[src/rtl/fifo_uart_tx.sv]
// fifo_uart_tx: UART transmitter that pulls bytes from a show-ahead FIFO.
// Frames are 8N1 by default. Defining FIFO_UART_TX_PARITY_EN inserts an
// even-parity bit between the data bits and the stop bit.
// A new frame may begin on the last stop-bit cycle, so frames go out back to back.
module fifo_uart_tx #(
  parameter int DATA_BITS    = 8,
  parameter int CLKS_PER_BIT = 434
) (
  input  logic                 CLOCK_50,
  input  logic                 RST_N,
  input  logic                 tx_enable,
  input  logic [DATA_BITS-1:0] fifo_data,
  input  logic                 fifo_empty,
  output logic                 fifo_read,
  output logic                 tx,
  output logic                 busy
);

  localparam int BAUD_W = $clog2(CLKS_PER_BIT);
  localparam int BIT_W  = $clog2(DATA_BITS + 1);
  localparam logic [BAUD_W-1:0] BAUD_LAST = BAUD_W'(CLKS_PER_BIT - 1);
  localparam logic [BIT_W-1:0]  BIT_LAST  = BIT_W'(DATA_BITS - 1);

`ifdef FIFO_UART_TX_PARITY_EN
  typedef enum logic [2:0] {
    IDLE   = 3'd0,
    START  = 3'd1,
    DATA   = 3'd2,
    PARITY = 3'd3,
    STOP   = 3'd4
  } state_e;

  // Even parity over the latched payload.
  function automatic logic even_parity(input logic [DATA_BITS-1:0] d);
    return ^d;
  endfunction
`else
  typedef enum logic [2:0] {
    IDLE  = 3'd0,
    START = 3'd1,
    DATA  = 3'd2,
    STOP  = 3'd4
  } state_e;
`endif

  state_e                 state_q, state_d;
  logic [BAUD_W-1:0]      baud_q, baud_d;
  logic [BIT_W-1:0]       bit_q, bit_d;
  logic [DATA_BITS-1:0]   shift_q, shift_d;
  logic                   tx_q, tx_d;
  logic                   rd_q, rd_d;
  logic                   busy_q, busy_d;
  logic                   launch_s;
  logic                   start_ok_s;
  logic                   baud_last_s;
`ifdef FIFO_UART_TX_PARITY_EN
  logic                   parity_q, parity_d;
`endif

  assign start_ok_s  = tx_enable & ~fifo_empty;
  assign baud_last_s = (baud_q == BAUD_LAST);

  // Next-state logic: bit timing, frame sequencing and the launch of a new frame.
  always_comb begin
    state_d  = state_q;
    baud_d   = baud_q + BAUD_W'(1);
    bit_d    = bit_q;
    shift_d  = shift_q;
    tx_d     = tx_q;
    launch_s = 1'b0;
    case (state_q)
      IDLE: begin
        baud_d = '0;
        tx_d   = 1'b1;
        if (start_ok_s) begin
          launch_s = 1'b1;
        end else begin
          launch_s = 1'b0;
        end
      end
      START: begin
        if (baud_last_s) begin
          state_d = DATA;
          baud_d  = '0;
          bit_d   = '0;
          tx_d    = shift_q[0];
        end else begin
          tx_d = 1'b0;
        end
      end
      DATA: begin
        if (baud_last_s) begin
          baud_d = '0;
          if (bit_q == BIT_LAST) begin
`ifdef FIFO_UART_TX_PARITY_EN
            state_d = PARITY;
            tx_d    = parity_q;
`else
            state_d = STOP;
            tx_d    = 1'b1;
`endif
          end else begin
            bit_d   = bit_q + BIT_W'(1);
            shift_d = shift_q >> 1;
            tx_d    = shift_d[0];
          end
        end else begin
          tx_d = tx_q;
        end
      end
`ifdef FIFO_UART_TX_PARITY_EN
      PARITY: begin
        if (baud_last_s) begin
          state_d = STOP;
          baud_d  = '0;
          tx_d    = 1'b1;
        end else begin
          tx_d = tx_q;
        end
      end
`endif
      STOP: begin
        tx_d = 1'b1;
        if (baud_last_s) begin
          baud_d = '0;
          if (start_ok_s) begin
            launch_s = 1'b1;
          end else begin
            state_d = IDLE;
          end
        end else begin
          launch_s = 1'b0;
        end
      end
      default: begin
        state_d = IDLE;
        baud_d  = '0;
        bit_d   = '0;
        tx_d    = 1'b1;
      end
    endcase

    // A launch latches the head word and drives the start bit on the next cycle.
    if (launch_s) begin
      state_d = START;
      baud_d  = '0;
      bit_d   = '0;
      shift_d = fifo_data;
      tx_d    = 1'b0;
    end else begin
      shift_d = shift_d;
    end

    rd_d   = launch_s;
    busy_d = (state_d != IDLE);
  end

`ifdef FIFO_UART_TX_PARITY_EN
  // Parity of the word being sent is captured once at launch.
  always_comb begin
    parity_d = parity_q;
    if (launch_s) begin
      parity_d = even_parity(fifo_data);
    end else begin
      parity_d = parity_q;
    end
  end
`endif

  // State and output registers; the serial line idles high out of reset.
  always_ff @(posedge CLOCK_50 or negedge RST_N) begin
    if (!RST_N) begin
      state_q  <= IDLE;
      baud_q   <= '0;
      bit_q    <= '0;
      shift_q  <= '0;
      tx_q     <= 1'b1;
      rd_q     <= 1'b0;
      busy_q   <= 1'b0;
`ifdef FIFO_UART_TX_PARITY_EN
      parity_q <= 1'b0;
`endif
    end else begin
      state_q  <= state_d;
      baud_q   <= baud_d;
      bit_q    <= bit_d;
      shift_q  <= shift_d;
      tx_q     <= tx_d;
      rd_q     <= rd_d;
      busy_q   <= busy_d;
`ifdef FIFO_UART_TX_PARITY_EN
      parity_q <= parity_d;
`endif
    end
  end

  assign tx        = tx_q;
  assign fifo_read = rd_q;
  assign busy      = busy_q;

endmodule

[config.mk]
export PLATFORM = asap7
export DESIGN_NAME = fifo_uart_tx
export DESIGN_NICKNAME = d
export VERILOG_FILES = /design/src/rtl/fifo_uart_tx.sv
export SDC_FILE = /design/constraint.sdc
export NUM_CORES = 1
export LEC_CHECK = 0
export BUFFER_PORTS_ARGS = -buffer_cell BUFx2_ASAP7_75t_R
export CAP_MARGIN = 20
export CORE_ASPECT_RATIO = 1.4
export CORE_MARGIN = 1
export CORE_UTILIZATION = 53
export CORNER = WC
export DETAILED_ROUTE_END_ITERATION = 6
export GPL_TIMING_DRIVEN = 0
export MAX_ROUTING_LAYER = M5
export PLACE_DENSITY = 0.74
export RECOVER_POWER = 25
export SLEW_MARGIN = 20
export SYNTH_ARGS = -nofsm -noshare
export SYNTH_HDL_FRONTEND = slang
export SYNTH_SLANG_ARGS = --single-unit
[constraint.sdc]
# times in ps, capacitances in fF
create_clock -name CLOCK_50 -period 563 [get_ports CLOCK_50]
set_input_delay 112.6 -clock CLOCK_50 [delete_from_list [all_inputs] [get_ports CLOCK_50]]
set_output_delay 112.6 -clock CLOCK_50 [all_outputs]
set_load 5 [all_outputs]
Word-level counts from Yosys, hierarchy flattened:

Cells that the tools add are included.

* register bits: 27
* bits of input ports: 12
* output and inout port bits: 3
* logic and storage cells: 56

* $add $sub $neg: 2
* eq/ne operators: 10
* mux-type cells: 27
* bitwise operators: 2
* reduce and logical (&&, ||, !) cells: 8

Operators by type and width (count)
* $mux W8: 4
* $mux W9: 3
* $mux W3: 6
* $mux W4: 4
* $pmux W3 S4: 1
* $pmux W4 S3: 1
* $add A9 B1 Y9 const B: 1
* $eq A9 B9 Y1 const B: 1
* $ne A3 B3 Y1 const B: 3
* $mux W1: 6
* $add A4 B1 Y4 const B: 1
* $eq A4 B3 Y1 const B: 1
* $pmux W1 S2: 2
* $reduce_and A4 Y1: 1
* $reduce_bool A2 Y1: 2
* $eq A3 B1 Y1 const B: 1
* $eq A3 B2 Y1 const B: 1
* $eq A3 B3 Y1 const B: 1
* $logic_not A3 Y1: 1
* $reduce_and A3 Y1: 1
* $reduce_bool A3 Y1: 1
* $reduce_or A3 Y1: 1
* $ne A2 B1 Y1 const B: 1
* $ne A2 B2 Y1 const B: 1
* 3 further kinds: 3

Logic depth before layout (Yosys ltp):

Gate-level depths: netlist (run 1).

* depth after elaboration: 7
* gate-level depth with buffers: 8
* mapped depth without buffers: 6

Worst setup path before layout (run 1):

No wires, ideal clock.

* path type: register to register
* from: register baud_q[1]
* to: register shift_q[7]
* library setup time: 10.9 ps
* arrival time: 424.1 ps
* required time: 552.1 ps
* slack: 128.0 ps
* stages on the path, launching flop included: 9
* buffers on the path: 3
* clock period less this slack: 435.0 ps
* path through: DFFASRHQNx1 -> NAND2x1 -> OR5x1 -> BUFx6f -> OR4x1 -> BUFx6f -> OA21x2 -> AO32x1 -> BUFx3

* cells in the longest elaborated chain, start to end: 5
* elaborated cells between the ends (all ways): 8
* those cells by class: eq/ne: 2; mux: 3; reduce/logical: 3

RTL lines
* start, declared: RTL line 47 `logic [BAUD_W-1:0] baud_q, baud_d;`
* start signal, assigned: RTL line 185 `baud_q <= baud_d;`
* $eq A9 B9 Y1 (*): RTL line 61 `assign baud_last_s = (baud_q == BAUD_LAST);`
* $mux W1: RTL line 124 `if (baud_last_s) begin`
* $pmux W1 S2: RTL line 71 `case (state_q)`
* $ne A2 B2 Y1 (no source line) / $reduce_bool A2 Y1 (equally long branches)
* $reduce_and A3 Y1 (no source line)
* end signal, assigned: RTL line 187 `shift_q <= shift_d;`
* end, declared: RTL line 49 `logic [DATA_BITS-1:0] shift_q, shift_d;`

Mark *: on every way between the ends. The rest lies on a longest branch, timed or not.
A chain may end at the register's enable or synchronous reset.

Worst setup path after layout (run 1):

* from: register baud_q[1]
* to: register state_q[0]

* cells in the longest elaborated chain, start to end: 4
* elaborated cells between the ends (all ways): 8
* those cells by class: eq/ne: 1; mux: 7

RTL lines
* $eq A9 B9 Y1: RTL line 61
* $mux W1: RTL line 124
* $pmux W1 S2: RTL line 71
* named net launch_s: RTL line 53 `logic launch_s;`
* $mux W3: RTL line 144 `if (launch_s) begin`
* named net state_d[0]: RTL line 46 `state_e state_q, state_d;`
* end signal, assigned: RTL line 184 `state_q <= state_d;`
* end, declared: RTL line 46

The timed path passes the listed nets, and every way through them passes these cells.

==> results of run 1 <==
==> synthesized netlist by cell type <==
cell type     n  area (µm²)
DFFASRHQNx1  27        10.2
INVx1        23        1.01
AND3x1       13        1.14
AND2x2       11       0.962
NAND2x1      11       0.962
AO32x1        7       0.816
OR3x1         7       0.612
AO21x1        6       0.525
OA21x2        6       0.612
OAI22x1       6       0.875
OR2x2         3       0.262
OR4x1         3       0.306
XOR2x2        3       0.481
AND4x1        2       0.204
AO221x1       2       0.292
AOI21x1       2       0.233
BUFx2         2       0.146
BUFx6f        2       0.292
OAI21x1       2       0.233
OR5x1         2       0.233
AO222x2       1       0.175
AO22x1        1       0.131
AOI221x1      1       0.204
BUFx3         1      0.0875
INVx4         1      0.0875
NOR2x1        1      0.0875
NOR3x1        1       0.160
OA22x2        1       0.146
OR2x4         1       0.117
TIEHIx1       1      0.0437
==> routing by layer <==
metal,up-vias,track usage,part of all wire,wire [µm]
M5,0,0.0257,0.026,10
M4,14,0.0155,0.061,24
M6,0,-,0,0
M7,-,-,0,0
M1,583,-,-,-
M2,866,0.151,0.33,130
M3,63,0.165,0.57,225
==> worst max-delay path, delay by kind of cell (launching register included) <==
family	cells	cell delay, ps
compound gates	2	82
flops	1	128
buf+inv	2	58
simple gates	3	179
==> cells by family after synthesis <==
family	synth area share
other	0.00202
AND/OR/NAND/NOR	0.233
AO/OA/AOI/OAI	0.196
buffers and inverters	0.0747
flip-flops	0.472
XOR/XNOR	0.0222
==> power breakdown <==
part | internal, mW | switching [mW]
registers | 0.0508 | 0.0102
clock network | 0.00566 | 0.0129
logic | 0.0220 | 0.0166
total | 0.0784 | 0.0396
==> registers in the layout, indices dropped and copies added, names as in the netlist <==
name and cells:
fifo_read 1, state_q 3, shift_q 8, baud_q 9, bit_q 4, busy 1
tx 1
==> cell type report <==
| type | instances | area [µm²] |
|---|---|---|
| plain buffers | 5 | 0.525 |
| clock buffers | 4 | 0.292 |
| fillers | 236 | 13.3 |
| inverters | 24 | 1.09 |
| multi-input cells | 93 | 9.77 |
| flip-flops and latches | 27 | 10.2 |
| well taps | 54 | 1.57 |
| tie cells | 27 | 1.18 |
| repair buffers | 14 | 1.02 |
==> worst min-delay path by stage <==
stage	end	depth (start not counted)	slack (ps)
4_1_cts	shift_q[2]	3	45
5_1_grt	shift_q[2]	3	41
3_3_place_gp	bit_q[3]	2	101
3_5_place_dp	bit_q[3]	2	100
6_report	shift_q[2]	3	45
2_1_floorplan	tx	0	70
==> placed cells by master (no fill, tap or decap), drive strengths merged, types with 3 or more instances in the layout <==
cell / synthesis / routed
OR2: 4 / 4
NAND2: 11 / 11
OA21: 6 / 6
BUF: 5 / 23
TIEHI: 1 / 27
AO32: 7 / 7
AND3: 13 / 13
DFFASRHQN: 27 / 27
AO21: 6 / 6
OR4: 3 / 3
OR3: 7 / 7
XOR2: 3 / 3
OAI22: 6 / 6
INV: 24 / 24
AND2: 11 / 11
==> per-stage QoR <==
stage	hold slack [ps]	std cells
after floorplan	69.8	176
after global placement	101	244
after detailed placement	99.9	244
after CTS	45.3	248
after global routing	40.7	248
final	44.9	248
==> flow_metrics.tcl, run 1 <==
set metrics [dict create \
    syn_to_final_growth_pct 18.6 \
    ir_drop_v 0.00250 \
    dpl_cell_area_um2 25.4 \
    die_area_um2 70.8 \
    hold_violations 0 \
    via_per_inst 6.15 \
    ios 15 \
    hold_path.class "primary input to flop" \
    critPathCapture "state_q[0]" \
    slew_headroom 0.434 \
    cts_sinks 27 \
    min_period_over_period 0.832 \
    rr_startpoint "baud_q[1]" \
    tns_ps 0 \
    vias 1526 \
    pre_cts_ws_ps 101 \
    hp-start "fifo_data[2]" \
    yosys_warnings 1 \
    status "complete, no violations" \
    firstDrtPassIters 3 \
    ff2ff_setup_slack_ps 95 \
    syn-cell-area_um2 21.7 \
    htree_levels 1 \
    max_freq_mhz 2140 \
    cp_max_fo 10 \
    drv_slew 0 \
    cts_tree "built" \
    grt_pass1_wl_um 657 \
    slowest_stage "DFFASRHQNx1" \
    row_count 27 \
    max_stage_delay_ps 128 \
    ctsHoldBuffers 0 \
    start_util 0.556 \
    worstMarginPinSlew_ps 181 \
    portBuffers 14 \
    grt.overflow.total 0 \
    crit_path_end_kind "flop" \
    wl_per_cell_um 1.58 \
    cts_buffers 3 \
    r2r_end "state_q[0]" \
    die_w_um 7.40 \
    syn_area_per_cell_um2 0.144 \
    grt_pass1_vias 1495 \
    arrival_ps 525 \
    drt_iter0_markers 38 \
    drc 0 \
    worstSetupPathType "flop to flop" \
    die_h_um 9.56 \
    ys_types 30 \
    wl_um 392 \
    cts_buffer_depth 2 \
    setup_viol 0 \
    rr_worst_depth 7 \
    synth-seq-cells 27 \
    grt_max_degree 28 \
    path_clk_slew_ps 71 \
    clk_latency_ps 77 \
    antenna_cells 0 \
    grt_usage 0.0965 \
    skew_ps 9.85 \
    fin_area_um2 25.7 \
    hpwlAfterDp_um 300 \
    p_leak_nw 237 \
    crit_chain "NAND2x1 > OR5x1 > BUFx6f > OAI21x1 > NAND2x1 > INVx4 > AO21x1" \
    gp_congestion 0.559 \
    critPathLaunchType "flop" \
    cpMostUsedCell "NAND2x1" \
    p_total_mw 0.118 \
    fin_util 0.659 \
    critPathRequiredTime_ps 620 \
    nNetsFinal 207 \
    rsz0062_at_grt "false" \
    crit_start "baud_q[1]" \
    layout_setup_ws_ps 94.6 \
    synth.yosys.seq_area_share 0.472 \
    core_area_um2 39.0 \
    fin_crit_ps 468 \
    cts-root-buf "BUFx2" \
    syn_inst 150 \
    power_density_nw_per_um2 4600 \
    ctsResizeCount 0 \
    detail-route-antenna-nets 0 \
    max_cap_violations 0 \
    cts_setup_buffers 0 \
    drive_gt1_frac 0.258 \
]
Note: power is estimated with default switching activity, not from simulation.
==> inputs of run 2 (changes only) <==
Settings changed: PLACE_DENSITY 0.74 to 0.77.
Clock period 563 ps to 392 ps, I/O delays scaled along.
==> run 2 against run 1 <==
  * Flip-flop and latch count is the same
  * Critical path type unchanged
  * Total power is 61% higher
  * Global-route usage up 0.76 points
  * Critical path depth decreased by 1
  * Die area stayed put
  * The run now ends with setup timing unresolved
==> flow_metrics.tcl, run 2 (synthesis gave the netlist of run 1 again) <==
set metrics [dict create \
    status "complete, but fails checks" \
    violations "setup timing" \
    drc 0 \
    rr_worst_depth 6 \
    dp.cells 244 \
    cts_tree "built" \
    multiInputGateArea_um2 10.3 \
    regArea_um2 10.2 \
    fillers 216 \
    critPathRequiredTime_ps 438 \
    worstMarginPinSlew_ps 186 \
    drive_gt1_frac 0.362 \
    htree_levels 1 \
    antenna_cells 0 \
    wl_m2_um 137 \
    layout_setup_ws_ps -29.6 \
    fin_crit_ps 422 \
    worstSetupPathType "flop to flop" \
    p_leak_nw 296 \
    cts_buffers 3 \
    hold_path.class "primary input to flop" \
    arrival_ps 468 \
    rsz0062_at_grt "true" \
    max_freq_mhz 2370 \
    fin_cells 272 \
    vias 1624 \
    power_density_nw_per_um2 6720 \
    largest_register_ffs 9 \
    clk_latency_ps 76 \
    min_period_over_period 1.08 \
    path_clk_slew_ps 73 \
    final_cell_mix "37 x BUFx2, 27 x DFFASRHQNx1, 27 x TIEHIx1" \
    min_path_cells 3 \
    critPathLaunchType "flop" \
    ir_drop_v 0.00374 \
    grt_pass1_vias 1635 \
    grt.overflow.total 0 \
    wl_m4_um 27 \
    crit_path_end_kind "flop" \
    setup_viol 18 \
    hold_violations 0 \
    gp_congestion 0.524 \
    pre_cts_ws_ps -52.1 \
    dpl_cell_area_um2 25.5 \
    cp_max_fo 8 \
    firstDrtPassIters 3 \
    slew_headroom 0.419 \
    start_util 0.556 \
    portBuffers 14 \
    die_w_um 7.40 \
    via_per_inst 5.97 \
    top_regs "baud_q (9), shift_q (8), bit_q (4)" \
    cts_buffer_depth 2 \
    grt_usage 0.104 \
    nNetsFinal 231 \
    syn_to_final_growth_pct 31.1 \
    skew_ps 8.40 \
    grt_max_degree 28 \
    largest-register "baud_q" \
    fin_area_um2 28.4 \
    row_count 27 \
    hpwlAfterDp_um 304 \
    route.m3.wl_um 265 \
    drv_slew 0 \
    die_area_um2 70.8 \
    cts-root-buf "BUFx2" \
    core_area_um2 39.0 \
    wl_um 436 \
    final_common_cell "BUFx2" \
    grt_pass1_wl_um 719 \
    drt_iter0_markers 32 \
    ios 15 \
    wl_per_cell_um 1.60 \
    max_cap_violations 0 \
    cts_sinks 27 \
    die_h_um 9.56 \
    detail-route-antenna-nets 0 \
]
==> run 2: layout make-up <==
| class | count | area share |
|---|---|---|
| inverter | 24 | 0.0385 |
| multi-input combinational | 93 | 0.362 |
| timing repair buffer | 39 | 0.112 |
| tap | 54 | 0.0554 |
| sequential | 27 | 0.360 |
| tie | 27 | 0.0416 |
| clock buffer | 4 | 0.0149 |
| buffer | 4 | 0.0154 |
==> run 2: metal layers <==
layer | vias up | global-route usage | share of wire
M1 | 630 | - | -
M2 | 904 | 0.153 | 0.31
M3 | 81 | 0.193 | 0.61
M4 | 9 | 0.0130 | 0.062
M5 | 0 | 0.0210 | 0.016
M6 | 0 | - | 0
M7 | - | - | 0
==> run 2: power breakdown <==
part / internal [mW] / total [mW] / switching (mW)
registers: 0.0729 / 0.0856 / 0.0127
logic: 0.0411 / 0.0712 / 0.0298
clock network: 0.0147 / 0.0339 / 0.0193
==> run 2: worst paths after layout <==
| check | startpoint | to | slack (ps) |
|---|---|---|---|
| worst max register to register | baud_q[6] | shift_q[1] | -30 |
| worst max-delay path | baud_q[6] | shift_q[1] | -30 |
| max in group asynchronous | RST_N | tx | 278 |
| min in group asynchronous | RST_N | shift_q[3] | 18 |
| worst min register to register | bit_q[3] | bit_q[3] | 98 |
| worst min-delay path | fifo_data[3] | shift_q[3] | 13 |
==> run 2: worst max-delay path: stages, from the launching register on <==
cell	delay, ps
DFFASRHQNx1	120
INVx1	25
OR3x1	83
OR4x1	73
BUFx6f	36
AND2x2	32
OAI22x1	20
==> run 2: timing repair <==
item                       4_1_cts  5_1_grt
resized for setup                7        6
pin swaps                       12       15
hold buffers                     0        0
cloned                           0        0
setup buffers                   16        9
setup endpoints to repair       20       22
==> run 2: per-stage QoR <==
| step | setup TNS [ps] | total power [mW] | hold slack, ps | util |
|---|---|---|---|---|
| final | -353 | 0.191 | 13.4 | 0.729 |
| after global routing | -547 | 0.196 | 10.7 | 0.729 |
| after CTS | -409 | 0.184 | 12.0 | 0.702 |
| after detailed placement | -514 | 0.145 | 100 | 0.653 |
| after global placement | -389 | 0.143 | 101 | 0.653 |
| after floorplan | -149 | 0.135 | 35.6 | - |
==> inputs of run 3 (changes only) <==
Settings changed: GPL_TIMING_DRIVEN 0 to 1, PLACE_DENSITY 0.77 to 0.74.
Clock period 392 ps to 530 ps, I/O delays scaled along.
==> run 3 against run 2 <==
  * The flow now finishes without violations
  * Clock power decreased by 28%
  * Routed wire length is 14% lower
  * Critical path type unchanged
  * Critical endpoint is now state_q[0]
  * Largest power group unchanged
  * Worst hold slack better by 30 ps
  * Largest cell class is now flip-flops and latches
==> flow_metrics.tcl, run 3 (synthesis gave the netlist of run 1 again) <==
set metrics [dict create \
    status "complete, no violations" \
    drt_iter0_markers 34 \
    dp.cells 240 \
    slew_headroom 0.444 \
    route.m3.wl_um 210 \
    nNetsFinal 203 \
    ctsResizeCount 0 \
    die_w_um 7.40 \
    regArea_um2 10.2 \
    die_h_um 9.56 \
    fin_crit_ps 470 \
    critPathLaunchType "flop" \
    detail-route-antenna-nets 0 \
    worstSetupPathType "flop to flop" \
    firstDrtPassIters 2 \
    clk_latency_ps 76 \
    hold_violations 0 \
    grt_max_degree 28 \
    tns_ps 0 \
    cts_sinks 27 \
    largest_register_ffs 9 \
    antenna_cells 0 \
    vias 1475 \
    max_stage_delay_ps 126 \
    htree_levels 1 \
    syn_to_final_growth_pct 17.1 \
    grt_pass1_vias 1412 \
    fillers 212 \
    gp_congestion 0.577 \
    crit_chain "NAND2x1 > OR5x1 > OAI21x1 > NAND2x1 > INVx4 > AO21x1" \
    grt.overflow.total 0 \
    via_per_inst 6.05 \
    ios 15 \
    crit_path_end_kind "flop" \
    wl_m4_um 25 \
    drc 0 \
    fin_cells 244 \
    largest-register "baud_q" \
    start_util 0.556 \
    hpwlAfterDp_um 289 \
    timing.hold.ws_ps 42.9 \
    skew_ps 8.11 \
    grt_pass1_wl_um 636 \
    slowest_stage "DFFASRHQNx1" \
    min_path_cells 3 \
    die_area_um2 70.8 \
    max_freq_mhz 2130 \
    cts-root-buf "BUFx2" \
    p_int_mw 0.0871 \
    wl_m2_um 127 \
    power_density_nw_per_um2 5090 \
    min_period_over_period 0.887 \
    ctsHoldBuffers 0 \
    top_regs "baud_q (9), shift_q (8), bit_q (4)" \
    worstHoldEndpoint "shift_q[1]" \
    worstMarginPinSlew_ps 178 \
    arrival_ps 522 \
    p_leak_nw 227 \
    rr_startpoint "baud_q[1]" \
    hp-start "fifo_data[1]" \
    cpMostUsedCell "NAND2x1" \
    row_count 27 \
    wl_per_cell_um 1.53 \
    core_area_um2 39.0 \
    final_cell_mix "27 x DFFASRHQNx1, 27 x TIEHIx1, 23 x INVx1" \
    dpl_cell_area_um2 24.9 \
    r2r_end "state_q[0]" \
    switchingPower_mw 0.0418 \
    multiInputGateArea_um2 9.77 \
    grt_usage 0.0936 \
    cts_buffers 3 \
    max_cap_violations 0 \
    wl_um 374 \
    critPathRequiredTime_ps 582 \
    hold_path.class "primary input to flop" \
    cp_max_fo 8 \
    setup_viol 0 \
    seqPwrFrac 0.502 \
    ir_drop_v 0.00275 \
    rsz0062_at_grt "false" \
    cts_setup_buffers 0 \
    path_clk_slew_ps 66 \
    drive_gt1_frac 0.242 \
    clock_power_share 0.189 \
    pwr-share-comb 0.309 \
    drv_slew 0 \
    ff2ff_setup_slack_ps 60 \
    fin_area_um2 25.4 \
    swShare 0.324 \
    portBuffers 14 \
    cts_tree "built" \
    cts_buffer_depth 2 \
    rr_worst_depth 6 \
]
==> run 3: cell types whose count changed in the layout (fill, tap and decap cells not counted), sizes merged <==
cell,delta
BUF,-28
==> run 3: how the worst max path moves through the flow <==
stage	endpoint	cells after the start	startpoint
2_1_floorplan	shift_q[7]	8	baud_q[1]
3_3_place_gp	shift_q[5]	5	baud_q[1]
3_5_place_dp	state_q[0]	6	baud_q[1]
4_1_cts	state_q[0]	6	baud_q[1]
5_1_grt	state_q[0]	6	baud_q[1]
6_report	state_q[0]	6	baud_q[1]
==> run 3: area by class of cell <==
cell class / count / area share
Clock buffer: 4 / 0.0167
Inverter: 24 / 0.0431
Multi-Input combinational cell: 93 / 0.385
Sequential cell: 27 / 0.403
Tap cell: 54 / 0.0621
Tie cell: 27 / 0.0466
Timing Repair Buffer: 15 / 0.0431
==> run 3: power groups by stage <==
stage               combinational [mW]  sequential, mW  clock, mW
detailed placement              0.0397          0.0660          0
global placement                0.0390          0.0657          0
global route                    0.0422          0.0656     0.0260
CTS                             0.0399          0.0648     0.0250
floorplan                       0.0355          0.0640          0
finish                          0.0399          0.0648     0.0245
==> run 3: metal layers <==
metal | share of wire | track usage
M4 | 0.067 | 0.0136
M6 | 0 | -
M3 | 0.56 | 0.158
M2 | 0.34 | 0.152
M7 | 0 | -
M5 | 0.027 | 0.0234
==> run 3: critical path, delay by kind of cell (launching register included) <==
kind                   cells  cell delay [ps]
flip-flops                 1              126
AO/OA/AOI/OAI              2               92
AND/OR/NAND/NOR            3              204
buffers and inverters      1               21
==> run 3: stage by stage <==
step / utilization / total power [mW] / setup slack (ps)
floorplan: - / 0.0995 / 95.0
global placement: 0.640 / 0.105 / 80.2
detailed placement: 0.640 / 0.106 / 72.4
CTS: 0.651 / 0.130 / 61.7
global route: 0.651 / 0.134 / 40.7
finish: 0.651 / 0.129 / 59.9
